## config.mk

```make
export PLATFORM = asap7
export DESIGN_NAME = warp_dispatcher
export DESIGN_NICKNAME = d
export VERILOG_FILES = /design/src/rtl/warp_dispatcher.sv
export SDC_FILE = /design/constraint.sdc
export NUM_CORES = 1
export LEC_CHECK = 0
export CORE_MARGIN = 2.5
export CORE_UTILIZATION = 57
export CORNER = TC
export CTS_CLUSTER_SIZE = 20
export DETAILED_ROUTE_END_ITERATION = 7
export DONT_BUFFER_PORTS = 1
export GPL_TIMING_DRIVEN = 0
export PLACE_DENSITY_LB_ADDON = 0.2
export SETUP_SLACK_MARGIN = 20.0
export SKIP_CTS_REPAIR_TIMING = 1
export SLEW_MARGIN = 20
export SYNTH_ARGS = -nofsm -noshare
export SYNTH_HDL_FRONTEND = slang
export SYNTH_HIERARCHICAL = 1
export SYNTH_MINIMUM_KEEP_SIZE = 0
export SYNTH_SLANG_ARGS = --single-unit
```

## constraint.sdc

```tcl
# times in ps, capacitances in fF
create_clock -name clk -period 380 [get_ports clk]
set_input_delay 38 -clock clk [delete_from_list [all_inputs] [get_ports clk]]
set_output_delay 38 -clock clk [all_outputs]
set_load 3 [all_outputs]
```

## src/rtl/warp_dispatcher.sv

```systemverilog
// warp_dispatcher: pulls kernels from the warp scheduler into a one-entry
// staging register, starts them on the lowest-index idle SIMD core, tracks
// per-core busy state and reports one retired warp ID per cycle.

package warp_dispatcher_pkg;
    localparam int LOG2_THREAD_COUNT = 4;

    typedef struct packed {
        logic [LOG2_THREAD_COUNT-1:0] thread_count;
        logic [31:0]                  start_pc;
        logic [3:0]                   warp_id;
    } kernel_t;
endpackage

// Per-core tracker: IDLE -> BUSY on start, BUSY -> RETIRE on done,
// RETIRE -> IDLE when the retirement arbiter grants this core.
module warp_core_slot (
    input  logic       clk,
    input  logic       rst,
    input  logic       start,
    input  logic       done,
    input  logic       grant,
    input  logic [3:0] warp_id_in,
    output logic       idle,
    output logic       retire,
    output logic [3:0] warp_id
);
    typedef enum logic [1:0] {IDLE, BUSY, RETIRE} state_t;
    state_t state;

    // Core state and the warp ID it is running; done outside BUSY is ignored.
    always_ff @(posedge clk or posedge rst) begin
        if (rst) begin
            state   <= IDLE;
            warp_id <= '0;
        end else begin
            case (state)
                IDLE:    if (start) begin
                             state   <= BUSY;
                             warp_id <= warp_id_in;
                         end
                BUSY:    if (done)  state <= RETIRE;
                RETIRE:  if (grant) state <= IDLE;
                default: state <= IDLE;
            endcase
        end
    end

    assign idle   = (state == IDLE);
    assign retire = (state == RETIRE);
endmodule

module warp_dispatcher
    import warp_dispatcher_pkg::*;
#(
    parameter int NUM_CORES = 4,
    parameter int THREADS   = 8
) (
    input  logic                             clk,
    input  logic                             rst,
    input  logic                             valid_kernel,
    input  kernel_t                          kernel_in,
    input  logic [NUM_CORES-1:0]             core_done,
    output logic                             launch_kernel,
    output logic [NUM_CORES-1:0]             core_start,
    output logic [31:0]                      core_pc,
    output logic [THREADS-1:0]               core_mask,
    output logic [3:0]                       core_warp_id,
    output logic                             finished_valid,
    output logic [3:0]                       finished_warp_id,
    output logic [$clog2(NUM_CORES+1)-1:0]   busy_cores,
    output logic                             drop
);
    localparam int BW = $clog2(NUM_CORES+1);

    kernel_t                   hold;
    logic                      full;
    logic                      pending;
    logic [NUM_CORES-1:0]      idle, retire;
    logic [NUM_CORES-1:0]      start_sel, grant_sel;
    logic [NUM_CORES-1:0][3:0] slot_id;
    logic [3:0]                grant_id;
    logic                      dispatch, retiring, launch_nxt, accept, bad;
    logic [THREADS-1:0]        mask_nxt;

    // Lowest-index idle core for dispatch, lowest-index retiring core for grant.
    always_comb begin
        start_sel = '0;
        grant_sel = '0;
        grant_id  = 4'hF;
        for (int i = NUM_CORES-1; i >= 0; i--) begin
            if (idle[i]) begin
                start_sel    = '0;
                start_sel[i] = 1'b1;
            end
            if (retire[i]) begin
                grant_sel    = '0;
                grant_sel[i] = 1'b1;
                grant_id     = slot_id[i];
            end
        end
    end

    // Thermometer mask; lanes at or beyond thread_count stay off, which
    // saturates to all-ones once thread_count >= THREADS.
    always_comb begin
        mask_nxt = '0;
        for (int j = 0; j < THREADS; j++)
            mask_nxt[j] = (j < int'(hold.thread_count));
    end

    assign dispatch   = full && (|idle);
    assign retiring   = |retire;
    // Requests only from an empty HOLD; pending blocks the following cycle.
    assign launch_nxt = !full && !pending;
    assign accept     = pending && valid_kernel;
    assign bad        = (kernel_in.thread_count == '0) || (kernel_in.warp_id == 4'hF);

    for (genvar i = 0; i < NUM_CORES; i++) begin : g_slot
        warp_core_slot u_slot (
            .clk        (clk),
            .rst        (rst),
            .start      (start_sel[i] & full),
            .done       (core_done[i]),
            .grant      (grant_sel[i]),
            .warp_id_in (hold.warp_id),
            .idle       (idle[i]),
            .retire     (retire[i]),
            .warp_id    (slot_id[i])
        );
    end

    // Request handshake, staging register and all registered outputs.
    always_ff @(posedge clk or posedge rst) begin
        if (rst) begin
            hold             <= '0;
            full             <= 1'b0;
            pending          <= 1'b0;
            launch_kernel    <= 1'b0;
            drop             <= 1'b0;
            core_start       <= '0;
            core_pc          <= '0;
            core_mask        <= '0;
            core_warp_id     <= '0;
            finished_valid   <= 1'b0;
            finished_warp_id <= 4'hF;
            busy_cores       <= '0;
        end else begin
            launch_kernel <= launch_nxt;
            pending       <= launch_nxt;
            drop          <= accept && bad;

            // accept implies HOLD empty, dispatch implies HOLD full: exclusive
            if (dispatch)
                full <= 1'b0;
            if (accept && !bad) begin
                hold <= kernel_in;
                full <= 1'b1;
            end

            core_start   <= dispatch ? start_sel     : '0;
            core_pc      <= dispatch ? hold.start_pc : '0;
            core_mask    <= dispatch ? mask_nxt      : '0;
            core_warp_id <= dispatch ? hold.warp_id  : '0;

            finished_valid   <= retiring;
            finished_warp_id <= grant_id;

            busy_cores <= busy_cores + BW'(dispatch) - BW'(retiring);
        end
    end
endmodule

```

# Word level (Yosys, flattened, before mapping)
# Index checks and enable logic that the tools add are counted.
# classes
add_sub_neg	2
n_lt_le_gt_ge	8
n_eq_ne	21
mux	34
bitwise_logic	4
n_reduce_logical	25
# ops
op	n
4-bit 2-to-1 mux	14
32-bit 2-to-1 mux	1
2-bit 2-to-1 mux	12
2-bit one-hot mux with 3 select lines	4
3-bit by 4-bit < comparator with 1-bit output, first input constant	4
2-bit != test, second input constant	8
3-bit AND reduction	4
2-bit by 1-bit equality test with 1-bit output, second input constant	4
2-bit equality test, second input constant	4
2-bit logical NOT	4
1-bit by 4-bit < comparator with 1-bit output, first input constant	2
2-bit by 4-bit < comparator with 1-bit output, first input constant	2
8-bit 2-to-1 mux	1
2-bit by 1-bit != test with 1-bit output, second input constant	4
2-bit AND reduction	4
4-bit OR reduction	2
1-bit logical AND	5
1-bit AND	4
4-bit equality test, second input constant	1
4-bit logical NOT	1
3-bit by 1-bit adder with 3-bit output	1
1-bit logical NOT	3
3-bit by 1-bit subtractor with 3-bit output	1
1-bit 2-to-1 mux	2
2 further kinds	2
# totals
reg_bits	123
in_bits	47
out_inout_bits	58
word_cells	115

# Longest topological paths before layout
# Gate-level depths: netlist of run 1.
# logic_depth
ltp_word	8
ltp_mapped	9
depth_no_buf	8

# Cells and area by module
# Netlist of run 1, hierarchy kept.
# by_module_without_submodules
mod	instances	cells_each	area_per_inst_um2	seq_area_each_um2
warp_dispatcher	1	393	60.653	37.529
warp_core_slot	4	29	4.316	2.274

# Least setup slack after synthesis of run 1
# No wires, ideal clock.
# synth_timing
path_kind	reg2reg
startpoint	register g_slot[0].u_slot.state[0]
endpoint	register busy_cores[2]
setup_ps	18.9
arrival_ps	326.5
required_time_ps	361.1
setup_slack_ps	34.6
path_stages_with_launch	10
path_buffers	1
period_less_slack_ps	345.4
path_cell_list	DFFASRHQNx1 -> INVx3 -> NOR2x2 -> OR4x1 -> BUFx2 -> XOR2x2 -> OR2x2 -> FAx1 -> XNOR2x2 -> XNOR2x2
# synth_between
elab_cells_between_ends	7
classes_between	add/sub (2); eq/ne (1); reduce/logical (4)
# synth_lines
item	line	rtl
from (decl)	29	state_t state;
from (signal assigned)	34	state <= IDLE;
from (signal assigned)	39	state <= BUSY;
from (signal assigned)	42	BUSY: if (done) state <= RETIRE;
2-bit equality test	50	assign retire = (state == RETIRE);
4-bit OR reduction	113	assign retiring = |retire;
net retiring	83	logic dispatch, retiring, launch_nxt, accept, bad;
3-bit by 1-bit subtractor with 3-bit output	169	busy_cores <= busy_cores + BW'(dispatch) - BW'(retiring);
to (signal assigned)	169	
to (decl)	71	output logic [$clog2(NUM_CORES+1)-1:0] busy_cores,
# The timed path passes the listed nets, and every way through them passes these cells.
# A chain may end at the register's enable or synchronous reset.

# Final worst setup path of run 1
# layout_timing
startpoint	register g_slot[1].u_slot.state[1]
endpoint	register busy_cores[2]
# layout_between
elab_chain_len	5
elab_cells_between_ends	7
classes_between	add/sub (2); eq/ne (1); reduce/logical (4)
# layout_lines
item	line	rtl
from (decl)	29	
from (signal assigned)	34	
from (signal assigned)	39	
from (signal assigned)	42	
2-bit logical NOT	49	assign idle = (state == IDLE);
net idle[1]	79	logic [NUM_CORES-1:0] idle, retire;
4-bit OR reduction	112	assign dispatch = full && (|idle);
1-bit logical AND	112	
3-bit by 1-bit adder with 3-bit output	169	
3-bit by 1-bit subtractor with 3-bit output	169	
# The timed path passes the listed nets, and every way through them passes these cells.

==> results of run 1 <==
## flip-flops by register name, summed over array words and instances (netlist names), 3 cells and up
name and flops:
hold 40, core_pc 32, g_slot.u_slot/warp_id 16, core_mask 8
g_slot.u_slot/state 8, core_start 4, core_warp_id 4, finished_warp_id 4
busy_cores 3
## worst paths after layout
kind	start	end	slack [ps]	depth (start not counted)
worst max-delay path	g_slot[1].u_slot/state[1]$_DFFE_PP0P_	busy_cores[2]$_DFF_PP0_	25	9
max in group asynchronous	rst	hold[29]$_DFFE_PP0P_	282	6
min in group clk	kernel_in[23]	hold[23]$_DFFE_PP0P_	12	4
worst min register to register	hold[31]$_DFFE_PP0P_	core_pc[27]$_DFF_PP0_	54	1
worst max register to register	g_slot[1].u_slot/state[1]$_DFFE_PP0P_	busy_cores[2]$_DFF_PP0_	25	9
worst min-delay path	rst	g_slot[3].u_slot/warp_id[2]$_DFFE_PP0P_	10	4
## final cells by class
type,instances,area [um^2]
plain buffers,19,1.87
tie cells,123,5.38
multi-input cells,228,23.3
flip-flops and latches,123,46.6
inverters,134,6.02
repair buffers,154,12.1
clock inverters,8,0.656
clock buffers,24,4.58
fillers,560,28.6
well taps,84,2.45
## kinds of logic (layout without fill, tap and decap cells)
| logic type | after synthesis | count (layout) | synth area share |
|---|---|---|---|
| AO/OA/AOI/OAI | 121 | 121 | 0.158 |
| buffers and inverters | 153 | 339 | 0.101 |
| flip-flops | 123 | 123 | 0.598 |
| AND/OR/NAND/NOR | 102 | 102 | 0.129 |
| XOR/XNOR | 4 | 4 | 0.00842 |
| adder cells (fa/ha/maj) | 1 | 1 | 0.00262 |
| other | 5 | 123 | 0.00281 |
## metal layers
metal | global-route usage | share of wire | routed length, um
M7 | 0 | 0 | 0
M3 | 0.115 | 0.50 | 851
M4 | 0.0408 | 0.14 | 232
M5 | 0.0374 | 0.053 | 90
M6 | 0 | 0 | 0
M2 | 0.130 | 0.31 | 529
## where the power goes
part | switching, mW | internal [mW] | leakage [nW]
combinational | 0.365 | 0.378 | 41.3
clock | 0.157 | 0.254 | 7.48
sequential | 0.0959 | 0.564 | 20.9
total | 0.618 | 1.20 | 69.7
## critical path: stages, from the launching register on
cell         delay [ps]
DFFASRHQNx1          77
AND2x2               36
NOR2x1               15
AO21x1               23
BUFx3                29
XOR2x2               36
OR2x2                26
FAx1                 24
XNOR2x2              41
XNOR2x2              28
## cells in the final DEF, fill, tap and decap left out, drive strengths merged
cell type	n
BUF	197
AOI21	3
AO222	4
AO21	46
OA21	58
OA22	4
NAND2	24
NOR2	49
OR2	1
XOR2	1
OR3	2
NAND3	4
OAI21	1
AND4	1
OR4	3
AND3	8
DFFASRHQN	123
TIEHI	123
XNOR2	3
AND2	10
INV	142
FA	1
OA211	5
## per-stage QoR
step | instances | util | power [mW]
6_report | 897 | 0.782 | 1.81
5_1_grt | 897 | 0.782 | 1.88
4_1_cts | 745 | 0.696 | 1.69
3_5_place_dp | 713 | 0.657 | 1.29
3_3_place_gp | 711 | 0.650 | 1.27
2_1_floorplan | 627 | - | 1.22
==> results.md, run 1 <==
* Status: finished clean
* Hold slack at 9.51 ps
* First-pass GRT wire length at 2.28 mm
* Slew Limit Fails at 0
* Area post-placement at 86.4 um^2
* Final WS setup at 24.6 ps
* Die area at 279 um^2
* Post-route minimum period at 355 ps
* Worst Setup Start Kind: register
* Top-count cell post-synth: INVx1
* Register area share after synthesis at 0.598
* Via count at 5400
* Largest net degree at the start of global routing at 52
* Total Routing Usage GR at 0.0647
* Relative slew margins at 0.745
* Unique cell type count in the Yosys netlist at 29
* Area growth from synthesis to layout at 32.2%
* Routed wire length at 1.70 mm
* Crit end category: register
* Fin nets at 848
* PD cells at 17600 nW/um^2
* Insertion delay to the later sink of the worst-skew pair at 83 ps
* Mapped Cells at 509
* Final setup viols at 0
* Critical Path RT at 443 ps
* CTS tree: built
* Setup TNS at 0 ps
* Ranking of synthesized cells by area: DFFASRHQNx1, OA21x2, INVx1
* Layout Skew at 4.77 ps
* Syn Std Cell Area at 77.9 um^2
* Final instance area at 103 um^2
* Tcrit/Tclk final at 0.935
* Largest area contributor in the netlist: DFFASRHQNx1
* Worst-Margin Slew at 81.7 ps
* Fraction of layout instances using a drive strength above 1 at 0.374
* Leak pwr at 69.7 nW
* Syn avg cell area at 0.153 um^2
* Async set-reset flop share out of synthesis at 1.00
* RSZ-0062 raised after global routing: false
* Die width at 16.7 um
* CP Class: register to register
* Reg clk slew, reported paths at 14 ps
* I/O pin total at 105
* DR DRC count at 0
* Gpl congestion at 0.557
* Vias per inst at 6.02
* Row cnt at 42
* Clk buf depth at 2
* Final-report hold violation count at 0
* # diodes at 0
* GRT Residual Overflow at 0
* YS warnings at 36
* Number of global-route vias before repair at 4268
* Initial Utilization at 0.592
* Core Area at 132 um^2
* Port Buffers at 0
* Clock root buffer: BUFx4
* WL/cell at 1.90 um
* Synth cell count leaders: INVx1, DFFASRHQNx1, OA21x2
* Sink Count at 123
* Dpl hpwl at 1.12 mm
* DRT Pass-1 Iters at 4
* WP data arrival at 418 ps
* Max Cap Violations at 0
* Antenna Nets Post-Route at 0
* Synth Flop Type: DFFASRHQNx1
* Number of CTS-inserted buffers at 17
* H-tree depth at 4
* Fmax at 2.81 GHz
* Worst slack, placed at 17.6 ps
* Critical path peak fanout at 10
* Hold Crit Class: input pin to async pin
* Number of synthesized register bits at 123
* Die height at 16.7 um
* Post-synth top area share at 0.598
* Worst IR Drop VDD at 6.74 mV
* Drt first-iter violations at 223
Note: power is estimated with default switching activity, not from simulation.
==> inputs of run 2 (changes only) <==
--- a/config.mk
+++ b/config.mk
@@ -5,6 +5,7 @@
 export SDC_FILE = /design/constraint.sdc
 export NUM_CORES = 1
 export LEC_CHECK = 0
+export CORE_ASPECT_RATIO = 1.1
 export CORE_MARGIN = 2.5
 export CORE_UTILIZATION = 57
 export CORNER = TC
==> results.md, run 2 (same netlist as run 1, synthesis figures left out) <==
* # diodes at 0 (unchanged)
* Row cnt at 44 (was 42)
* Layout Skew at 5.18 ps (was 4.77 ps)
* Number of CTS-inserted buffers at 17 (unchanged)
* Hold slack at 2.29 ps (was 9.51 ps)
* Status: finished clean (unchanged)
* Antenna Nets Post-Route at 0 (unchanged)
* Core Area at 132 um^2 (about the same)
* I/O pin total at 105 (unchanged)
* Commonest non-fill, non-tap cells in the layout: BUFx2, INVx1, DFFASRHQNx1, TIEHIx1, OA21x2 (unchanged)
* DR WL M4 at 207 um (was 232 um)
* Final instance area at 103 um^2 (about the same)
* P_int at 1.16 mW (was 1.20 mW)
* Area occupied by multi-input gates at 23.3 um^2 (unchanged)
* Initial Utilization at 0.592 (about the same)
* Fin nets at 849 (was 848)
* WL/cell at 1.88 um (was 1.90 um)
* First-pass GRT wire length at 2.28 mm (about the same)
* Largest net degree at the start of global routing at 52 (unchanged)
* GRT Residual Overflow at 0 (unchanged)
* Setup TNS at 0 ps (unchanged)
* Slew Limit Fails at 0 (unchanged)
* Clock root buffer: BUFx4 (unchanged)
* Crit Reg-Reg Startpoint: g_slot[0].u_slot/state[1]$_DFFE_PP0P_ (was g_slot[1].u_slot/state[1]$_DFFE_PP0P_)
* Commonest non-fill, non-tap cell in the layout: BUFx2 (unchanged)
* Reg clk slew, reported paths at 15 ps (was 14 ps)
* Switching Share at 0.351 (was 0.341)
* Area growth from synthesis to layout at 32.1% (was 32.2%)
* Crit end category: register (unchanged)
* M3 wire len at 847 um (was 851 um)
* Max Cap Violations at 0 (unchanged)
* CP Class: register to register (unchanged)
* Worst R2R Path Depth at 9 (unchanged)
* Seq pwr share at 0.367 (was 0.364)
* Die width at 16.1 um (was 16.7 um)
* Number of global-route vias before repair at 4345 (was 4268)
* Sink Count at 123 (unchanged)
* Final-report hold violation count at 0 (unchanged)
* DRT Pass-1 Iters at 4 (unchanged)
* PD cells at 17400 nW/um^2 (was 17600 nW/um^2)
* Hold Crit Class: input pin to async pin (unchanged)
* Wire length on M2 at 551 um (was 529 um)
* Largest reg by FF count: hold (unchanged)
* Die area at 279 um^2 (about the same)
* Drt first-iter violations at 136 (was 223)
* Reg-to-reg endpoint: busy_cores[2]$_DFF_PP0_ (unchanged)
* Dpl hpwl at 1.14 mm (was 1.12 mm)
* Vias per inst at 6.01 (was 6.02)
* Clk buf depth at 2 (unchanged)
* Fraction of layout instances using a drive strength above 1 at 0.375 (was 0.374)
* R2R Setup Slk at 32 ps (was 25 ps)
* Worst-Margin Slew at 82.4 ps (was 81.7 ps)
* Relative slew margins at 0.742 (was 0.745)
* Layout fillers at 567 (was 560)
* Critical path peak fanout at 10 (unchanged)
* Gpl congestion at 0.546 (was 0.557)
* Largest registers: hold x40, core_pc x32, g_slot.u_slot/warp_id x16 (unchanged)
* Insertion delay to the later sink of the worst-skew pair at 82 ps (was 83 ps)
* Routed wire length at 1.70 mm (about the same)
* CTS tree: built (unchanged)
* WP data arrival at 410 ps (was 418 ps)
* Port Buffers at 0 (unchanged)
* H-tree depth at 4 (unchanged)
* Leak pwr at 69.4 nW (was 69.7 nW)
* Total Routing Usage GR at 0.0641 (was 0.0647)
* Tcrit/Tclk final at 0.916 (was 0.935)
* Register Area at 46.6 um^2 (unchanged)
* Via count at 5419 (was 5400)
* Critical Path RT at 442 ps (was 443 ps)
* Final setup viols at 0 (unchanged)
* RSZ-0062 raised after global routing: false (unchanged)
* Placed insts at 717 (was 713)
* Max FFs per register at 40 (unchanged)
* Clock Power Share at 0.218 (was 0.226)
* Sw Pwr at 0.631 mW (was 0.618 mW)
* Area post-placement at 86.6 um^2 (was 86.4 um^2)
* Post-route minimum period at 348 ps (was 355 ps)
* Worst IR Drop VDD at 8.53 mV (was 6.74 mV)
* DR DRC count at 0 (unchanged)
* Comb pwr share at 0.415 (was 0.410)
* Die height at 17.3 um (was 16.7 um)
* Fmax at 2.87 GHz (was 2.81 GHz)
* Fin cells at 902 (was 897)
* Worst Setup Start Kind: register (unchanged)
run 2: cell count changes in the layout (fill, tap and decap cells not counted):
| cell | before | now |
|---|---|---|
| INVx6 | 0 | 1 |
| BUFx10 | 19 | 17 |
| INVx3 | 9 | 7 |
| BUFx8 | 3 | 1 |
| INVx5 | 2 | 4 |
| BUFx2 | 146 | 147 |
| BUFx3 | 21 | 20 |
| INVx4 | 2 | 5 |
| BUFx6f | 5 | 6 |
run 2: metrics by stage:
step / total power [mW] / util / setup WS (ps)
floorplan: 1.22 / - / 34.6
global placement: 1.27 / 0.651 / 23.3
detailed placement: 1.29 / 0.658 / 15.8
CTS: 1.67 / 0.696 / 10.1
global route: 1.85 / 0.783 / 23.0
finish: 1.80 / 0.783 / 31.9
run 2: layout make-up:
cell class              instances  share of cell area
inverters                     134              0.0585
clock buffers                  20              0.0371
plain buffers                  19              0.0187
flip-flops and latches        123               0.453
well taps                      88              0.0249
repair buffers                155               0.119
multi-input cells             228               0.226
tie cells                     123              0.0523
clock inverters                12              0.0106
run 2: worst max-delay path, stage by stage (launching register included):
cell         delay, ps
DFFASRHQNx1         80
AND2x4              35
NOR2x1              13
AO21x1              22
BUFx6f              23
XOR2x2              32
OR2x2               26
FAx1                25
XNOR2x2             42
XNOR2x2             28
run 2: power groups by stage:
stage	clock network (mW)	registers [mW]	logic, mW
after floorplan	0	0.665	0.553
after global placement	0	0.673	0.599
after detailed placement	0	0.676	0.610
after CTS	0.392	0.669	0.614
after global routing	0.406	0.667	0.781
final	0.391	0.659	0.745
run 2: layer usage:
metal	GRT usage	vias to the layer above	share of wire
M6	0	0	0
M5	0.0313	0	0.053
M4	0.0399	74	0.12
M3	0.122	361	0.50
M1	-	1998	-
M7	0	-	0
M2	0.123	2986	0.33
run 2: worst max-delay path by stage:
stage                                                startpoint                      end  cells past startpoint
final                     g_slot[0].u_slot/state[1]$_DFFE_PP0P_  busy_cores[2]$_DFF_PP0_                      9
after global routing      g_slot[0].u_slot/state[1]$_DFFE_PP0P_  busy_cores[2]$_DFF_PP0_                      9
after CTS                 g_slot[1].u_slot/state[1]$_DFFE_PP0P_  busy_cores[2]$_DFF_PP0_                      9
after detailed placement  g_slot[1].u_slot/state[1]$_DFFE_PP0P_  busy_cores[2]$_DFF_PP0_                      9
after global placement    g_slot[0].u_slot/state[0]$_DFFE_PP0P_  busy_cores[2]$_DFF_PP0_                      9
after floorplan           g_slot[0].u_slot/state[0]$_DFFE_PP0P_  busy_cores[2]$_DFF_PP0_                      9
==> inputs of run 3 (changes only) <==
--- a/config.mk
+++ b/config.mk
@@ -5,6 +5,7 @@
 export SDC_FILE = /design/constraint.sdc
 export NUM_CORES = 1
 export LEC_CHECK = 0
+export ABC_AREA = 1
 export CORE_ASPECT_RATIO = 1.1
 export CORE_MARGIN = 2.5
 export CORE_UTILIZATION = 57
@@ -19,6 +20,5 @@
 export SLEW_MARGIN = 20
 export SYNTH_ARGS = -nofsm -noshare
 export SYNTH_HDL_FRONTEND = slang
-export SYNTH_HIERARCHICAL = 1
-export SYNTH_MINIMUM_KEEP_SIZE = 0
 export SYNTH_SLANG_ARGS = --single-unit
+export TNS_END_PERCENT = 1
==> results.md, run 3 <==
* WL/cell at 1.76 um (was 1.88 um)
* Die width at 16.2 um (was 16.1 um)
* Row cnt at 44 (unchanged)
* Commonest non-fill, non-tap cells in the layout: BUFx2, INVx1, DFFASRHQNx1, TIEHIx1, NOR2x1 (was BUFx2, INVx1, DFFASRHQNx1, TIEHIx1, OA21x2)
* Largest net degree at the start of global routing at 52 (unchanged)
* Simple-gate share of the synthesized area at 0.165 (was 0.129)
* Max Cap Violations at 0 (unchanged)
* Final-report hold violation count at 0 (unchanged)
* H-tree depth at 4 (unchanged)
* Clock root buffer: BUFx4 (unchanged)
* Register area share after synthesis at 0.595 (was 0.598)
* Hold path start: kernel_in[9]
* Adder-Cell Fraction of Synth Area at 0.00261 (was 0.00262)
* Xor/xnor share of the synthesized area at 0.00410 (was 0.00842)
* Routed wire length at 1.62 mm (was 1.70 mm)
* Slowest CP cell: DFFASRHQNx1 (unchanged)
* Wire length on M2 at 521 um (was 551 um)
* DRT Pass-1 Iters at 4 (unchanged)
* Sw Pwr at 0.651 mW (was 0.631 mW)
* Die height at 17.3 um (about the same)
* Via count at 5226 (was 5419)
* Post-synth top area share at 0.595 (was 0.598)
* Relative slew margins at 0.587 (was 0.742)
* Synth Flop Type: DFFASRHQNx1 (unchanged)
* P_int at 1.13 mW (was 1.16 mW)
* Worst R2R Path Depth at 9 (unchanged)
* Fin cells at 921 (was 902)
* Clock Power Share at 0.249 (was 0.218)
* Largest reg by FF count: hold (unchanged)
* Gpl congestion at 0.567 (was 0.546)
* RSZ-0062 raised after global routing: false (unchanged)
* Syn Std Cell Area at 78.3 um^2 (was 77.9 um^2)
* Clk buf depth at 2 (unchanged)
* M3 wire len at 796 um (was 847 um)
* Final WS setup at 31.9 ps (about the same)
* Compound-Gate Fraction of Synth Area at 0.124 (was 0.158)
* Die area at 280 um^2 (was 279 um^2)
* Largest family of logic cells by synthesized area: simple AND/OR/NAND/NOR gates (was compound AO/OA/AOI/OAI gates)
* Core Area at 132 um^2 (about the same)
* Largest registers: hold x40, core_pc x32, g_slot.u_slot.warp_id x16 (was hold x40, core_pc x32, g_slot.u_slot/warp_id x16)
* Critical Path RT at 442 ps (about the same)
* Async set-reset flop share out of synthesis at 1.00 (unchanged)
* CP Class: register to register (unchanged)
* Insertion delay to the later sink of the worst-skew pair at 82 ps (about the same)
* Slew Limit Fails at 0 (unchanged)
* Reg clk slew, reported paths at 15 ps (about the same)
* GRT Residual Overflow at 0 (unchanged)
* Max FFs per register at 40 (unchanged)
* Leak pwr at 66.1 nW (was 69.4 nW)
* M4 usage at 0.0494 (was 0.0399)
* Commonest non-fill, non-tap cell in the layout: BUFx2 (unchanged)
* # diodes at 0 (unchanged)
* GRT M2 Usage at 0.116 (was 0.123)
* Mapped Cells at 529 (was 509)
* Sink Count at 123 (unchanged)
* Fraction of layout instances using a drive strength above 1 at 0.263 (was 0.375)
* Crit Reg-Reg Startpoint: g_slot[0].u_slot.state[1]$_DFFE_PP0P_ (was g_slot[0].u_slot/state[1]$_DFFE_PP0P_)
* Number of CTS-inserted buffers at 17 (unchanged)
* Placed insts at 741 (was 717)
* WHS Path Cells at 5
* Switching Share at 0.365 (was 0.351)
* Top-count cell post-synth: INVx1 (unchanged)
* CTS tree: built (unchanged)
* Critical path, cell by cell: NAND2x2, NAND2x1, OAI21x1, INVx3, NAND2x1, AO21x1, FAx1, XOR2x2, XOR2x2 (was AND2x4, NOR2x1, AO21x1, BUFx6f, XOR2x2, OR2x2, FAx1, XNOR2x2, XNOR2x2)
* Drt first-iter violations at 100 (was 136)
* Antenna Nets Post-Route at 0 (unchanged)
* Worst Setup Start Kind: register (unchanged)
* Final setup viols at 0 (unchanged)
* Area growth from synthesis to layout at 32.5% (was 32.1%)
* PD cells at 17200 nW/um^2 (was 17400 nW/um^2)
* CP peak stage delay at 82 ps (was 80 ps)
* WP data arrival at 410 ps (about the same)
* Critical path peak fanout at 6 (was 10)
* Status: finished clean (unchanged)
* DR WL M4 at 222 um (was 207 um)
* I/O pin total at 105 (unchanged)
* Ranking of synthesized cells by area: DFFASRHQNx1, INVx1, OAI21x1 (was DFFASRHQNx1, OA21x2, INVx1)
* Syn avg cell area at 0.148 um^2 (was 0.153 um^2)
* Largest area contributor in the netlist: DFFASRHQNx1 (unchanged)
* YS warnings at 1 (was 36)
* Fmax at 2.87 GHz (about the same)
* Total Routing Usage GR at 0.0631 (was 0.0641)
* Crit end category: register (unchanged)
* Most Used Layer, Global Route: M2 (unchanged)
* Worst IR Drop VDD at 10.0 mV (was 8.53 mV)
* Initial Utilization at 0.593 (was 0.592)
* Dpl hpwl at 1.09 mm (was 1.14 mm)
* Comb pwr share at 0.390 (was 0.415)
* Reg-to-reg endpoint: busy_cores[2]$_DFF_PP0_ (unchanged)
* Layout fillers at 570 (was 567)
* Unique cell type count in the Yosys netlist at 29 (unchanged)
* Layout Skew at 4.52 ps (was 5.18 ps)
* Hold Crit Class: input pin to register (was input pin to async pin)
* Post-route minimum period at 348 ps (about the same)
* Worst-Margin Slew at 132 ps (was 82.4 ps)
* First-pass GRT wire length at 2.21 mm (was 2.28 mm)
* Number of global-route vias before repair at 4329 (was 4345)
* Worst hold endpoint: hold[9]$_DFFE_PP0P_
* R2R Setup Slk at 32 ps (about the same)
* Seq pwr share at 0.360 (was 0.367)
* Number of synthesized register bits at 123 (unchanged)
* Vias per inst at 5.67 (was 6.01)
* Port Buffers at 0 (unchanged)
* Grt M3 use at 0.113 (was 0.122)
* Synth cell count leaders: INVx1, DFFASRHQNx1, NOR2x1 (was INVx1, DFFASRHQNx1, OA21x2)
* Fin nets at 868 (was 849)
* Tcrit/Tclk final at 0.916 (about the same)
* DR DRC count at 0 (unchanged)
* Final Util at 0.785 (was 0.783)
* Worst slack, placed at 0.974 ps (was 15.8 ps)
## run 3: worst max path at each step
stage / slack [ps] / endpoint / startpoint / depth (start not counted)
after floorplan: 33 / busy_cores[2]$_DFF_PP0_ / g_slot[0].u_slot.state[0]$_DFFE_PP0P_ / 9
after global placement: 7 / busy_cores[2]$_DFF_PP0_ / g_slot[0].u_slot.state[0]$_DFFE_PP0P_ / 9
after detailed placement: 1 / busy_cores[2]$_DFF_PP0_ / g_slot[0].u_slot.state[0]$_DFFE_PP0P_ / 9
after CTS: -5 / busy_cores[2]$_DFF_PP0_ / g_slot[0].u_slot.state[0]$_DFFE_PP0P_ / 9
after global routing: 22 / busy_cores[2]$_DFF_PP0_ / g_slot[0].u_slot.state[1]$_DFFE_PP0P_ / 9
final: 32 / busy_cores[2]$_DFF_PP0_ / g_slot[0].u_slot.state[1]$_DFFE_PP0P_ / 9
## run 3: cell type report
cell class                      count  area [um^2]  share of cell area
Sequential cell                   123         46.6               0.449
Multi-Input combinational cell    233         23.2               0.224
Timing Repair Buffer              150         11.7               0.113
Inverter                          157         6.95              0.0670
Clock buffer                       30         5.58              0.0538
Tie cell                          123         5.38              0.0518
Tap cell                           88         2.57              0.0247
Buffer                             15         1.56              0.0150
Clock inverter                      2        0.146             0.00140
## run 3: logic make-up after synthesis
group,after synthesis
buffers and inverters,172
DFF,123
adders and majority gates,1
other,1
xor gates and xnor gates,2
AOI/OAI and AO/OA,90
and+or+nand+nor,140
## run 3: critical path: cells and delay by family, from the launching register on
kind / cells / cell delay [ps]
compound gates: 2 / 63
xor+xnor: 2 / 66
fa+ha+maj: 1 / 21
buf+inv: 1 / 21
flops: 1 / 82
simple gates: 3 / 72
## run 3: power groups by stage
stage               Sequential, mW  Clock [mW]  Combinational, mW
floorplan                    0.638           0              0.528
global placement             0.645           0              0.579
detailed placement           0.648           0              0.590
CTS                          0.641       0.447              0.593
global route                 0.651       0.459              0.733
finish                       0.642       0.444              0.695
## run 3: layer usage
metal / up-vias / part of all wire
M1: 1998 / -
M2: 2801 / 0.32
M3: 354 / 0.49
M4: 73 / 0.14
M5: 0 / 0.049
M6: 0 / 0
M7: - / 0
## run 3: per-stage QoR
step / power, mW / area (um^2) / hold WS (ps) / TNS [ps]
final: 1.78 / 104 / 5.31 / 0
after global routing: 1.84 / 104 / 1.31 / 0
after CTS: 1.68 / 92.9 / -52.2 / -4.54
after detailed placement: 1.24 / 87.1 / 37.3 / 0
after global placement: 1.22 / 86.2 / 41.8 / 0
after floorplan: 1.17 / 83.7 / 41.0 / 0
